$ cat src/rtl/uart_tx_if.sv
`default_nettype none
// =============================================================================
// uart_tx_if : valid/ready word handshake between a producer and uart_tx
// Rev 1.0
// =============================================================================
interface uart_tx_if;
  logic [7:0] i_tx_data;
  logic       i_tx_valid;
  logic       o_tx_ready;
  logic       o_tx_busy;

  modport master (
    output i_tx_data,
    output i_tx_valid,
    input  o_tx_ready,
    input  o_tx_busy
  );

  modport slave (
    input  i_tx_data,
    input  i_tx_valid,
    output o_tx_ready,
    output o_tx_busy
  );
endinterface
`default_nettype wire

$ cat src/rtl/uart_tx.sv
`default_nettype none
// =============================================================================
// uart_tx : LSB-first UART frame serialiser clocked by an external baud square
//           wave; optional parity bit when UART_TX_PARITY_EN is defined.
// Rev 1.0
// =============================================================================
module uart_tx #(
  parameter int DATA_BITS  = 8,
  parameter int STOP_BITS  = 1,
  parameter int PARITY_ODD = 0
) (
  input  wire logic sys_clk,
  input  wire logic sys_reset_n,
  input  wire logic i_uart_clk,
  uart_tx_if.slave  tx,
  output logic      o_uart_txd
);

  localparam logic [2:0] LAST_BIT = 3'(DATA_BITS - 1);

`ifdef UART_TX_PARITY_EN
  localparam logic [7:0] DATA_MASK = 8'((9'd1 << DATA_BITS) - 9'd1);
  typedef enum logic [2:0] {
    S_IDLE   = 3'd0,
    S_WAIT   = 3'd1,
    S_START  = 3'd2,
    S_DATA   = 3'd3,
    S_STOP   = 3'd4,
    S_PARITY = 3'd5
  } state_t;
`else
  typedef enum logic [2:0] {
    S_IDLE  = 3'd0,
    S_WAIT  = 3'd1,
    S_START = 3'd2,
    S_DATA  = 3'd3,
    S_STOP  = 3'd4
  } state_t;
`endif

  state_t     state_q, state_d;
  logic       clk_d_q;
  logic [7:0] shreg_q, shreg_d;
  logic [2:0] bitcnt_q, bitcnt_d;
  logic       stop_q, stop_d;
  logic       buf_q, buf_d;
  logic       txd_q, txd_d;
`ifdef UART_TX_PARITY_EN
  logic       par_q, par_d;
`else
  logic       unused_parity_odd;
  assign unused_parity_odd = (PARITY_ODD != 0);
`endif

  logic tick;
  logic last_stop;
  logic ready;
  logic accept;

  // Baud clock is already sys_clk-synchronous, so one register gives a clean edge.
  assign tick      = i_uart_clk & ~clk_d_q;
  assign last_stop = (STOP_BITS == 1) || stop_q;
  assign ready     = (state_q == S_IDLE) ||
                     ((state_q == S_STOP) && last_stop && !buf_q);
  assign accept    = tx.i_tx_valid & ready;

  assign tx.o_tx_ready = ready;
  assign tx.o_tx_busy  = (state_q != S_IDLE);
  assign o_uart_txd    = txd_q;

  always_ff @(posedge sys_clk or negedge sys_reset_n) begin
    if (!sys_reset_n) begin
      state_q  <= S_IDLE;
      clk_d_q  <= 1'b0;
      shreg_q  <= '0;
      bitcnt_q <= '0;
      stop_q   <= 1'b0;
      buf_q    <= 1'b0;
      txd_q    <= 1'b1;
`ifdef UART_TX_PARITY_EN
      par_q    <= 1'b0;
`endif
    end else begin
      state_q  <= state_d;
      clk_d_q  <= i_uart_clk;
      shreg_q  <= shreg_d;
      bitcnt_q <= bitcnt_d;
      stop_q   <= stop_d;
      buf_q    <= buf_d;
      txd_q    <= txd_d;
`ifdef UART_TX_PARITY_EN
      par_q    <= par_d;
`endif
    end
  end

  // txd_d always carries the level of the bit that starts on this tick.
  always_comb begin
    state_d  = state_q;
    shreg_d  = shreg_q;
    bitcnt_d = bitcnt_q;
    stop_d   = stop_q;
    buf_d    = buf_q;
    txd_d    = txd_q;
`ifdef UART_TX_PARITY_EN
    par_d    = par_q;
    if (accept) par_d = (^(tx.i_tx_data & DATA_MASK)) ^ (PARITY_ODD != 0);
`endif
    if (accept) shreg_d = tx.i_tx_data;

    case (state_q)
      S_IDLE: begin
        txd_d = 1'b1;
        if (accept) state_d = S_WAIT;
      end
      S_WAIT: begin
        if (tick) begin
          state_d = S_START;
          txd_d   = 1'b0;
        end
      end
      S_START: begin
        if (tick) begin
          state_d  = S_DATA;
          txd_d    = shreg_q[0];
          bitcnt_d = 3'd0;
        end
      end
      S_DATA: begin
        if (tick) begin
          if (bitcnt_q == LAST_BIT) begin
`ifdef UART_TX_PARITY_EN
            state_d = S_PARITY;
            txd_d   = par_q;
`else
            state_d = S_STOP;
            txd_d   = 1'b1;
            stop_d  = 1'b0;
`endif
          end else begin
            shreg_d  = shreg_q >> 1;
            txd_d    = shreg_q[1];
            bitcnt_d = bitcnt_q + 3'd1;
          end
        end
      end
`ifdef UART_TX_PARITY_EN
      S_PARITY: begin
        if (tick) begin
          state_d = S_STOP;
          txd_d   = 1'b1;
          stop_d  = 1'b0;
        end
      end
`endif
      S_STOP: begin
        if (accept) buf_d = 1'b1;
        if (tick) begin
          if (!last_stop) begin
            stop_d = 1'b1;
          end else if (buf_q || accept) begin
            state_d = S_START;
            txd_d   = 1'b0;
            buf_d   = 1'b0;
          end else begin
            state_d = S_IDLE;
            txd_d   = 1'b1;
          end
        end
      end
      default: begin
        state_d = S_IDLE;
        txd_d   = 1'b1;
      end
    endcase
  end

endmodule
`default_nettype wire
$ cat src/flat_wrapper.sv
// flat-port wrapper written by rule: the top's interface ports become plain ports
module uart_tx_flat 
#(
  parameter int DATA_BITS  = 8,
  parameter int STOP_BITS  = 1,
  parameter int PARITY_ODD = 0
)
  (sys_clk, sys_reset_n, i_uart_clk, o_uart_txd, tx_i_tx_data, tx_i_tx_valid, tx_o_tx_ready, tx_o_tx_busy);
  uart_tx_if tx_i ();
  input  wire logic sys_clk;
  input  wire logic sys_reset_n;
  input  wire logic i_uart_clk;
  output logic o_uart_txd;
  input wire logic [$bits(tx_i.i_tx_data)-1:0] tx_i_tx_data;
  input wire logic [$bits(tx_i.i_tx_valid)-1:0] tx_i_tx_valid;
  output wire logic [$bits(tx_i.o_tx_ready)-1:0] tx_o_tx_ready;
  output wire logic [$bits(tx_i.o_tx_busy)-1:0] tx_o_tx_busy;
  assign tx_i.i_tx_data = tx_i_tx_data;
  assign tx_i.i_tx_valid = tx_i_tx_valid;
  assign tx_o_tx_ready = tx_i.o_tx_ready;
  assign tx_o_tx_busy = tx_i.o_tx_busy;
  uart_tx #(.DATA_BITS(DATA_BITS), .STOP_BITS(STOP_BITS), .PARITY_ODD(PARITY_ODD)) u_core (.sys_clk(sys_clk), .sys_reset_n(sys_reset_n), .i_uart_clk(i_uart_clk), .tx(tx_i), .o_uart_txd(o_uart_txd));
endmodule
$ cat config.mk
export PLATFORM = asap7
export DESIGN_NAME = uart_tx_flat
export DESIGN_NICKNAME = d
export VERILOG_FILES = /design/src/rtl/uart_tx_if.sv /design/src/rtl/uart_tx.sv /design/src/flat_wrapper.sv
export SDC_FILE = /design/constraint.sdc
export NUM_CORES = 1
export LEC_CHECK = 0
export ABC_AREA = 1
export BUFFER_PORTS_ARGS = -buffer_cell BUFx2_ASAP7_75t_R
export CAP_MARGIN = 10
export CORE_ASPECT_RATIO = 1.25
export CORE_MARGIN = 0.5
export CORE_UTILIZATION = 45
export CORNER = BC
export DETAILED_ROUTE_END_ITERATION = 10
export GPL_ROUTABILITY_DRIVEN = 0
export PLACE_DENSITY = 0.78
export SYNTH_ARGS = -nofsm -noshare
export SYNTH_HDL_FRONTEND = slang
export SYNTH_SLANG_ARGS = --single-unit
export TNS_END_PERCENT = 10
$ cat constraint.sdc
# times in ps, capacitances in fF
create_clock -name sys_clk -period 200 [get_ports sys_clk]
set_input_delay 20 -clock sys_clk [delete_from_list [all_inputs] [get_ports sys_clk]]
set_output_delay 20 -clock sys_clk [all_outputs]
set_load 0.5 [all_outputs]
==> impl_results.md, run 1 <==
* Clock Latency Late Sink at 33 ps
* Reg-to-reg startpoint: u_core.state_q[2]
* Setup TNS at 0 ps
* Sequential power share at 0.321
* P_int at 0.000417 W
* Core region area at 36.8 um^2
* Die width at about 6.5 um
* Final wirelength at roughly 280 um
* WL per Instance at 1.27 um
* Worst Path Required at 220 ps
* Top sig layer: M5
* Fin. Hold Viols at 0
* Yosys top cell by area: DFFASRHQNx1
* Die ar. at 51.9 um^2
* DR vias at 1163
* Clock slew at reported path FFs at 22 ps
* Top-area cell type share of the netlist area at 0.373
* Number of library cell types mapped by synthesis at 26
* RSZ-0062 raised after global routing: no
* Core Rows at 25
* Multi-input combinational cell area at 9.37 um^2
* Slew headroom at 0.795
* DR iter-0 viols at 17
* Maximum vdd drop at 0.0113 V
* Post-layout util at 0.577
* Post-synthesis instance area at 17.3 um^2
* I/O pin count at 15
* Grt ovf at 0
* PD cells at approximately 37000 nW/um^2
* Critical path type: register to register
* Yosys warnings at 1
* Max H-tree Level at 1
* Worst slew pin tran at 65.7 ps
* Vias in the first global route at 1202
* Net count, final at around 180
* Vias/cell at 5.31
* Switching Share at 0.474
* Clock Power Share at 0.085
* Area after DPL at 20.4 um^2
* Compound-gate portion of the synthesized area at 0.199
* Largest cells by area after synthesis: DFFASRHQNx1 (37%), NAND2x1 (13%), AOI21x1 (8.1%)
* Sw power at 0.000376 W
* R2R depth at 5
* Clock Sink Count at 17
* Routed M2 length at 101 um
* CTS tree: done
* Worst EP arrival at ~210 ps
* Crit end category: register
* Chip Height at 7.93 um
* Mapped Cells at around 130
* Clk buf depth at 2
* R2r setup slk at 10 ps
* Combinational family with the most area after synthesis: simple AND/OR/NAND/NOR gates
* Register area share after synthesis at 0.373
* Final Max Slew Viols at 0
* Outcome: completed
* Post-synth ARST share at 1.00
* HPWL Detailed at 225 um
* Yosys reg bits at 17
* Adder-cell share of the synthesized area at 0
* I/O Buffers at 14
* Avg Synthesized Cell Area at approximately 0.13 um^2
* Remaining DRCs at 0
* Final period utilization at 0.949
* CP max FO at 7
* Global-route wire length before repair at approximately 500 um
* Fin crit period at 190 ps
* Simple-Gate Fraction of Synth Area at 0.334
* CTS root buf: BUFx2
* Syn-to-layout area delta at 22.9%
* Initial Utilization at 0.469
* DRT antenna net count at 0
* Main synth FF type: DFFASRHQNx1
* WL M3 at 152 um
* Largest net degree at the start of global routing at 18
* Fillers at 217
* MaxCap Viol Count at 0
* WL M4 at 16 um
* Setup-failing EPs final at 0
* Comb power frac at 0.594
* Min-Delay Path Class: primary input to async pin
* FF+latch area at 6.44 um^2
* Achievable clock frequency at 5270 MHz
* DRT Pass-1 Iters at 2
* CTS resizes at 0
* Leakage power at just over 10 nW
* Critical R2R Capture: u_core.shreg_q[4]
* Critical Path Source Type: register
* Antenna diodes at 0
* All-Layer GR Usage at 0.0770
* Design area at 21.2 um^2
* Xor/xnor share of the synthesized area at 0.00928
* CTS buffer count at 3
* Setup Skew at 2.28 ps
* Share of cells above drive strength 1 at 0.266
per-layer routing:
layer / vias to the layer above / track usage
M4: 14 / 0.0140
M6: 0 / 0
M1: 471 / -
M7: - / 0
M2: 633 / 0.161
M5: 0 / 0.0300
M3: 45 / 0.166
cells in the mapped netlist (2+ instances only):
cell,instances
INVx1,16
BUFx2,2
AOI22x1,2
INVx2,2
NAND2x1,26
DFFASRHQNx1,17
AND2x2,2
NOR2x2,4
NAND2x2,2
NOR2x1,7
BUFx4f,2
OA21x2,2
NOR3x1,3
AOI21x1,12
AND3x1,8
OAI21x1,11
area by class of cell:
cell class / instances / area share
well taps: 50 / 0.0687
multi-input cells: 86 / 0.442
repair buffers: 26 / 0.0955
flip-flops and latches: 17 / 0.304
inverters: 19 / 0.0419
clock buffers: 4 / 0.0137
tie cells: 17 / 0.0350
layout by cell type, fill, tap and decap left out, types with 2 or more instances in the layout:
master,n
NAND2x1,26
BUFx2,21
DFFASRHQNx1,17
TIEHIx1,17
INVx1,16
AOI21x1,12
OAI21x1,11
BUFx3,9
AND3x1,8
NOR2x1,7
NOR2x2,4
NOR3x1,3
NAND2x2,2
AND2x2,2
INVx2,2
OA21x2,2
AOI22x1,2
sequential cells by signal, summed over array words and instances (netlist names):
signal	cells
u_core.bitcnt_q	3
u_core.buf_q	1
u_core.clk_d_q	1
u_core.o_uart_txd	1
u_core.shreg_q	8
u_core.state_q	3
metrics by stage:
step	power, W	hold WS, ps	instances	worst slack (ps)
2_1_floorplan	0.000654	-5.79	144	35.1
3_3_place_gp	0.000702	21.7	208	15.7
3_5_place_dp	0.000707	21.8	208	14.2
4_1_cts	0.000797	3.15	219	10.8
5_1_grt	0.000824	2.59	219	4.47
6_report	0.000793	2.55	219	10.3
power groups by stage:
stage,Combinational [W],Clock [W],Sequential [W]
global route,0.000493,0.0000723,0.000259
finish,0.000471,0.0000672,0.000255
floorplan,0.000420,0,0.000234
detailed placement,0.000438,0,0.000269
CTS,0.000474,0.0000683,0.000255
global placement,0.000434,0,0.000268
cell families (layout without fill, tap and decap cells):
kind of cell	count (synthesis)	after routing
buffers and inverters	24	49
XOR/XNOR	1	1
other	1	17
flip-flops	17	17
AO/OA/AOI/OAI	29	29
AND/OR/NAND/NOR	56	56
worst max-delay path by stage:
stage,start,end,cells past startpoint,slack [ps]
6_report,u_core.state_q[2],u_core.shreg_q[4],5,10
5_1_grt,u_core.state_q[2],u_core.shreg_q[5],5,4
4_1_cts,u_core.state_q[2],u_core.shreg_q[4],5,11
3_5_place_dp,u_core.state_q[0],u_core.shreg_q[5],6,14
3_3_place_gp,u_core.state_q[0],u_core.shreg_q[5],6,16
2_1_floorplan,u_core.state_q[0],u_core.shreg_q[0],7,35
repair_timing:
action	CTS	global route
setup buffers	4	0
hold endpoints to repair	18	0
setup endpoints to repair	1	0
hold buffers	3	0
critical path: stages (launching register included):
cell	delay [ps]
DFFASRHQNx1	70
NAND2x1	32
NOR2x1	19
AOI21x1	31
NAND2x1	13
NAND2x1	11
Note: power is estimated with default switching activity, not from simulation.
==> inputs of run 2 (changes only) <==
Settings changed: CTS_BUF_LIST from default to BUFx2_ASAP7_75t_R BUFx4_ASAP7_75t_R BUFx8_ASAP7_75t_R, RECOVER_POWER from default to 50, SKIP_CTS_REPAIR_TIMING from default to 1.
==> impl_results.md, run 2 (synthesis results as in run 1) <==
* Share of cells above drive strength 1 at 0.257 (-0.00879)
* Grt ovf at 0 (unchanged)
* MaxCap Viol Count at 0 (unchanged)
* Maximum vdd drop at 0.0127 V (+13%)
* Remaining DRCs at 0 (unchanged)
* Clk buf depth at 2 (unchanged)
* Initial Utilization at 0.469 (unchanged)
* I/O Buffers at 14 (unchanged)
* Design area at 21.2 um^2 (-0.27%)
* Clock Power Share at 0.085 (about the same)
* Core region area at 36.8 um^2 (unchanged)
* Outcome: completed
* WL per Instance at 1.28 um (+0.92%)
* Vias/cell at 5.34 (+0.57%)
* Net count, final at 180 (-1.1%)
* Antenna diodes at 0 (unchanged)
* Achievable clock frequency at 5250 MHz (-0.39%)
* Critical Path Source Type: register
* Setup-failing EPs final at 0 (unchanged)
* Setup Skew at 2.66 ps (+0.377 ps)
* Syn-to-layout area delta at 22.5%
* CTS tree: done
* Placement Setup Slack at 14.2 ps (unchanged)
* Vias in the first global route at 1169 (-2.7%)
* PD cells at 37500 nW/um^2 (+0.26%)
* Clock Sink Count at 17 (unchanged)
* RSZ-0062 raised after global routing: no
* Sequential power share at 0.311 (-0.010)
* Most common cell after layout, fill and taps aside: NAND2x1
* FF+latch area at 6.44 um^2 (unchanged)
* Fillers at 223 (+2.8%)
* Leakage power at 10.2 nW (unchanged)
* Most frequent cells in the layout: NAND2x1 (26), BUFx2 (21), DFFASRHQNx1 (17), TIEHIx1 (17), INVx1 (16)
* Die ar. at 51.9 um^2 (unchanged)
* DRT antenna net count at 0 (unchanged)
* Largest net degree at the start of global routing at 18 (unchanged)
* Max reg flops at 8 (unchanged)
* DRT Pass-1 Iters at 2 (unchanged)
* P_int at 0.000416 W (-0.24%)
* Global-route wire length before repair at 485 um (-2.0%)
* Min-Delay Path Class: primary input to async pin
* Sw power at 0.000377 W (+0.24%)
* CP max FO at 7 (unchanged)
* Worst slew pin tran at 65.9 ps (+0.264 ps)
* Multi-input combinational cell area at 9.37 um^2 (unchanged)
* Final Max Slew Viols at 0 (unchanged)
* Power Total at 0.000793 W (about the same)
* Final Worst Setup Slack at 9.51 ps (-0.746 ps)
* Switching Share at 0.475 (+0.00118)
* Chip Height at 7.93 um (unchanged)
* Worst Path Required at 220 ps (about the same)
* Fin Hold WS at 1.98 ps (-0.564 ps)
* Core Rows at 25 (unchanged)
* HPWL Detailed at 225 um (unchanged)
* Area after DPL at 20.4 um^2 (unchanged)
* Clock Latency Late Sink at 33 ps (about the same)
* CTS buffer count at 3 (unchanged)
* Largest Register: u_core.shreg_q
* Worst EP arrival at 211 ps (about the same)
* Critical path type: register to register
* Crit end category: register
* Clock slew at reported path FFs at 23 ps (about the same)
* Final wirelength at 278 um (unchanged)
* All-Layer GR Usage at 0.0757 (-0.00134)
* Fin. Hold Viols at 0 (unchanged)
* Final period utilization at 0.952 (+0.00373)
* DR vias at 1159 (-0.34%)
* Die width at 6.54 um (unchanged)
* Largest regs: u_core.shreg_q: 8 flops, u_core.bitcnt_q: 3 flops, u_core.state_q: 3 flops
* Fin crit period at 190 ps (+0.746 ps)
* Max H-tree Level at 1 (unchanged)
* Slew headroom at 0.794 (-0.000824)
* DR iter-0 viols at 14 (-3)
* I/O pin count at 15 (unchanged)
* Comb power frac at 0.603 (+0.009)
* CTS root buf: BUFx2
## run 2: cell count changes in the layout (fill, tap and decap cells not counted), sizes merged
cell	change
BUF	-2
## run 2: cell type report
| class | instances | area share |
|---|---|---|
| tie | 17 | 0.0351 |
| inverter | 19 | 0.0420 |
| sequential | 17 | 0.304 |
| tap | 50 | 0.0689 |
| timing repair buffer | 24 | 0.0930 |
| multi-input combinational | 86 | 0.443 |
| clock buffer | 4 | 0.0138 |
## run 2: final timing paths
kind	startpoint	endpoint	slack [ps]	cells after the start
max	u_core.state_q[2]	u_core.shreg_q[4]	10	5
min reg2reg	u_core.shreg_q[6]	u_core.shreg_q[5]	48	3
max reg2reg	u_core.state_q[2]	u_core.shreg_q[4]	10	5
min	sys_reset_n	u_core.bitcnt_q[1]	2	2
min in group sys_clk	tx_i_tx_data[6]	u_core.shreg_q[6]	5	4
max in group asynchronous	sys_reset_n	u_core.o_uart_txd	167	2
## run 2: through the flow
step	std cells	setup TNS, ps	util
after floorplan	144	0	-
after global placement	208	0	0.553
after detailed placement	208	0	0.553
after CTS	212	-3.25	0.561
after global routing	217	0	0.575
final	217	0	0.575
## run 2: per-layer routing
metal | part of all wire | global-route usage | vias up | wire, um
M4 | 0.058 | 0.0140 | 14 | 16
M6 | 0 | 0 | 0 | 0
M3 | 0.54 | 0.164 | 46 | 151
M2 | 0.37 | 0.158 | 632 | 102
M7 | 0 | 0 | - | 0
M5 | 0.029 | 0.0283 | 0 | 8
M1 | - | - | 467 | -
## run 2: power groups by stage
stage	Clock, W	Combinational [W]	Sequential [W]
CTS	0.0000683	0.000440	0.000265
floorplan	0	0.000420	0.000234
finish	0.0000678	0.000478	0.000247
detailed placement	0	0.000438	0.000269
global placement	0	0.000434	0.000268
global route	0.0000725	0.000499	0.000251
## run 2: worst max-delay path: stages (launching register included)
cell         delay (ps)
DFFASRHQNx1          70
NAND2x1              32
NOR2x1               19
AOI21x1              31
NAND2x1              13
NAND2x1              11
==> inputs of run 3 (changes only) <==
Settings changed: GPL_TIMING_DRIVEN from default to 0.
==> impl_results.md, run 3 (synthesis results as in run 1) <==
* Achievable clock frequency at 5340 MHz (+1.7%)
* Initial Utilization at 0.469 (unchanged)
* CTS root buf: BUFx2
* Largest Register: u_core.shreg_q
* DRT antenna net count at 0 (unchanged)
* Vias in the first global route at 1212 (+3.7%)
* All-Layer GR Usage at 0.0754 (-0.000284)
* Delay of the slowest cell on the worst path at 45 ps (-25 ps)
* CP top delay family: flip-flops
* Die ar. at 51.9 um^2 (unchanged)
* Remaining DRCs at 0 (unchanged)
* Clock Sink Count at 17 (unchanged)
* Antenna diodes at 0 (unchanged)
* Largest regs: u_core.shreg_q: 8 flops, u_core.bitcnt_q: 3 flops, u_core.state_q: 3 flops
* PD cells at 36800 nW/um^2 (-1.6%)
* Core region area at 36.8 um^2 (unchanged)
* Crit end category: output port
* Clock Latency Late Sink at 33 ps (about the same)
* Grt ovf at 0 (unchanged)
* Setup TNS at 0 ps (unchanged)
* Max reg flops at 8 (unchanged)
* Worst slew pin tran at 58.6 ps (-7.33 ps)
* Syn-to-layout area delta at 20.8%
* Outcome: completed
* Core Rows at 25 (unchanged)
* DR iter-0 viols at 12 (-2)
* Critical R2R Capture: u_core.shreg_q[3]
* Post-layout util at 0.567 (-0.00792)
* R2r setup slk at 16 ps (+7 ps)
* Buf+Inv Stages, Crit Path at 3 (+3)
* Leakage power at 9.89 nW (-3.2%)
* Chip Height at 7.93 um (unchanged)
* I/O Buffers at 13 (-1)
* CP max FO at 8 (+1)
* Maximum vdd drop at 0.0129 V (+1.5%)
* Global-route wire length before repair at 482 um (-0.62%)
* Final Max Slew Viols at 0 (unchanged)
* Reg-to-reg startpoint: u_core.state_q[0]
* Fin Hold WS at 0.510 ps (-1.47 ps)
* Most frequent cells in the layout: NAND2x1 (26), BUFx2 (21), DFFASRHQNx1 (17), TIEHIx1 (17), INVx1 (16)
* Max H-tree Level at 1 (unchanged)
* R2R depth at 7 (+2)
* RSZ-0062 raised after global routing: no
* Final period utilization at 0.937 (-0.0159)
* Largest net degree at the start of global routing at 18 (unchanged)
* Most common cell after layout, fill and taps aside: NAND2x1
* Vias/cell at 5.42 (+1.5%)
* DRT Pass-1 Iters at 2 (unchanged)
* Final wirelength at 270 um (-2.9%)
* Die width at 6.54 um (unchanged)
* Clock slew at reported path FFs at 23 ps (about the same)
* Fin. Hold Viols at 0 (unchanged)
* Setup-failing EPs final at 0 (unchanged)
* Clk buf depth at 2 (unchanged)
* Share of cells above drive strength 1 at 0.244 (-0.0136)
* Min-Delay Path Class: primary input to async pin
* CP max-delay cell: DFFASRHQNx1
* Fin crit period at 187 ps (-3.19 ps)
* WL per Instance at 1.26 um (-1.5%)
* Slew headroom at 0.817 (+0.0229)
* MaxCap Viol Count at 0 (unchanged)
* CTS buffer count at 3 (unchanged)
* CTS tree: done
* Worst Path Required at 180 ps (-40 ps)
* Critical path type: register to output port
* DR vias at 1160 (+0.086%)
* Critical Path Source Type: register
* Worst-path cell chain: BUFx6f > NAND2x2 > NOR2x1 > INVx1 > BUFx2
* I/O pin count at 15 (unchanged)
* Net count, final at 177 (-1.7%)
* Worst EP arrival at 167 ps (-43 ps)
* Setup Skew at 2.28 ps (-0.377 ps)
* HPWL Detailed at 215 um (-4.6%)
* Worst path depth at 5 (unchanged)
==> run 3: metrics by stage <==
stage	power, W	cell area (um^2)	std cells	worst slack (ps)
detailed placement	0.000709	20.4	207	22.0
CTS	0.000773	20.7	211	14.1
finish	0.000769	20.9	214	12.7
floorplan	0.000654	18.0	144	35.1
global route	0.000801	20.9	214	7.32
global placement	0.000701	20.4	207	23.7
==> run 3: area by class of cell <==
cell class,count,area (um^2)
multi-input combinational,86,9.37
fill,209,15.9
tie,17,0.744
clock buffer,3,0.219
sequential,17,6.44
tap,50,1.46
inverter,19,0.889
clock inverter,1,0.0583
timing repair buffer,16,1.17
buffer,5,0.525
==> run 3: per-layer routing <==
layer,GRT usage,wire [um]
M2,0.152,98
M3,0.164,149
M4,0.0140,13
M5,0.0326,9
M6,0,0
M7,0,0
==> run 3: worst register-to-register path: stages (launching register included) <==
cell	delay, ps
DFFASRHQNx1	45
BUFx6f	18
NOR2x2	14
NAND2x1	18
NOR2x1	19
AOI21x1	32
NAND2x1	14
NAND2x1	12
==> run 3: how the worst max path moves through the flow <==
stage	from	to	slack [ps]
after floorplan	u_core.state_q[0]	u_core.shreg_q[0]	35
after global placement	u_core.state_q[0]	u_core.shreg_q[5]	24
after detailed placement	u_core.state_q[0]	u_core.shreg_q[2]	22
after CTS	u_core.state_q[0]	tx_o_tx_busy	14
after global routing	u_core.state_q[0]	tx_o_tx_busy	7
final	u_core.state_q[0]	tx_o_tx_busy	13
==> run 3: power breakdown <==
group          internal (W)  leakage (nW)   total, W  switching [W]
sequential         0.000201          1.93   0.000233      0.0000322
clock             0.0000221         0.163  0.0000652      0.0000431
combinational      0.000173          7.79   0.000471       0.000298
total              0.000395          9.89   0.000769       0.000374
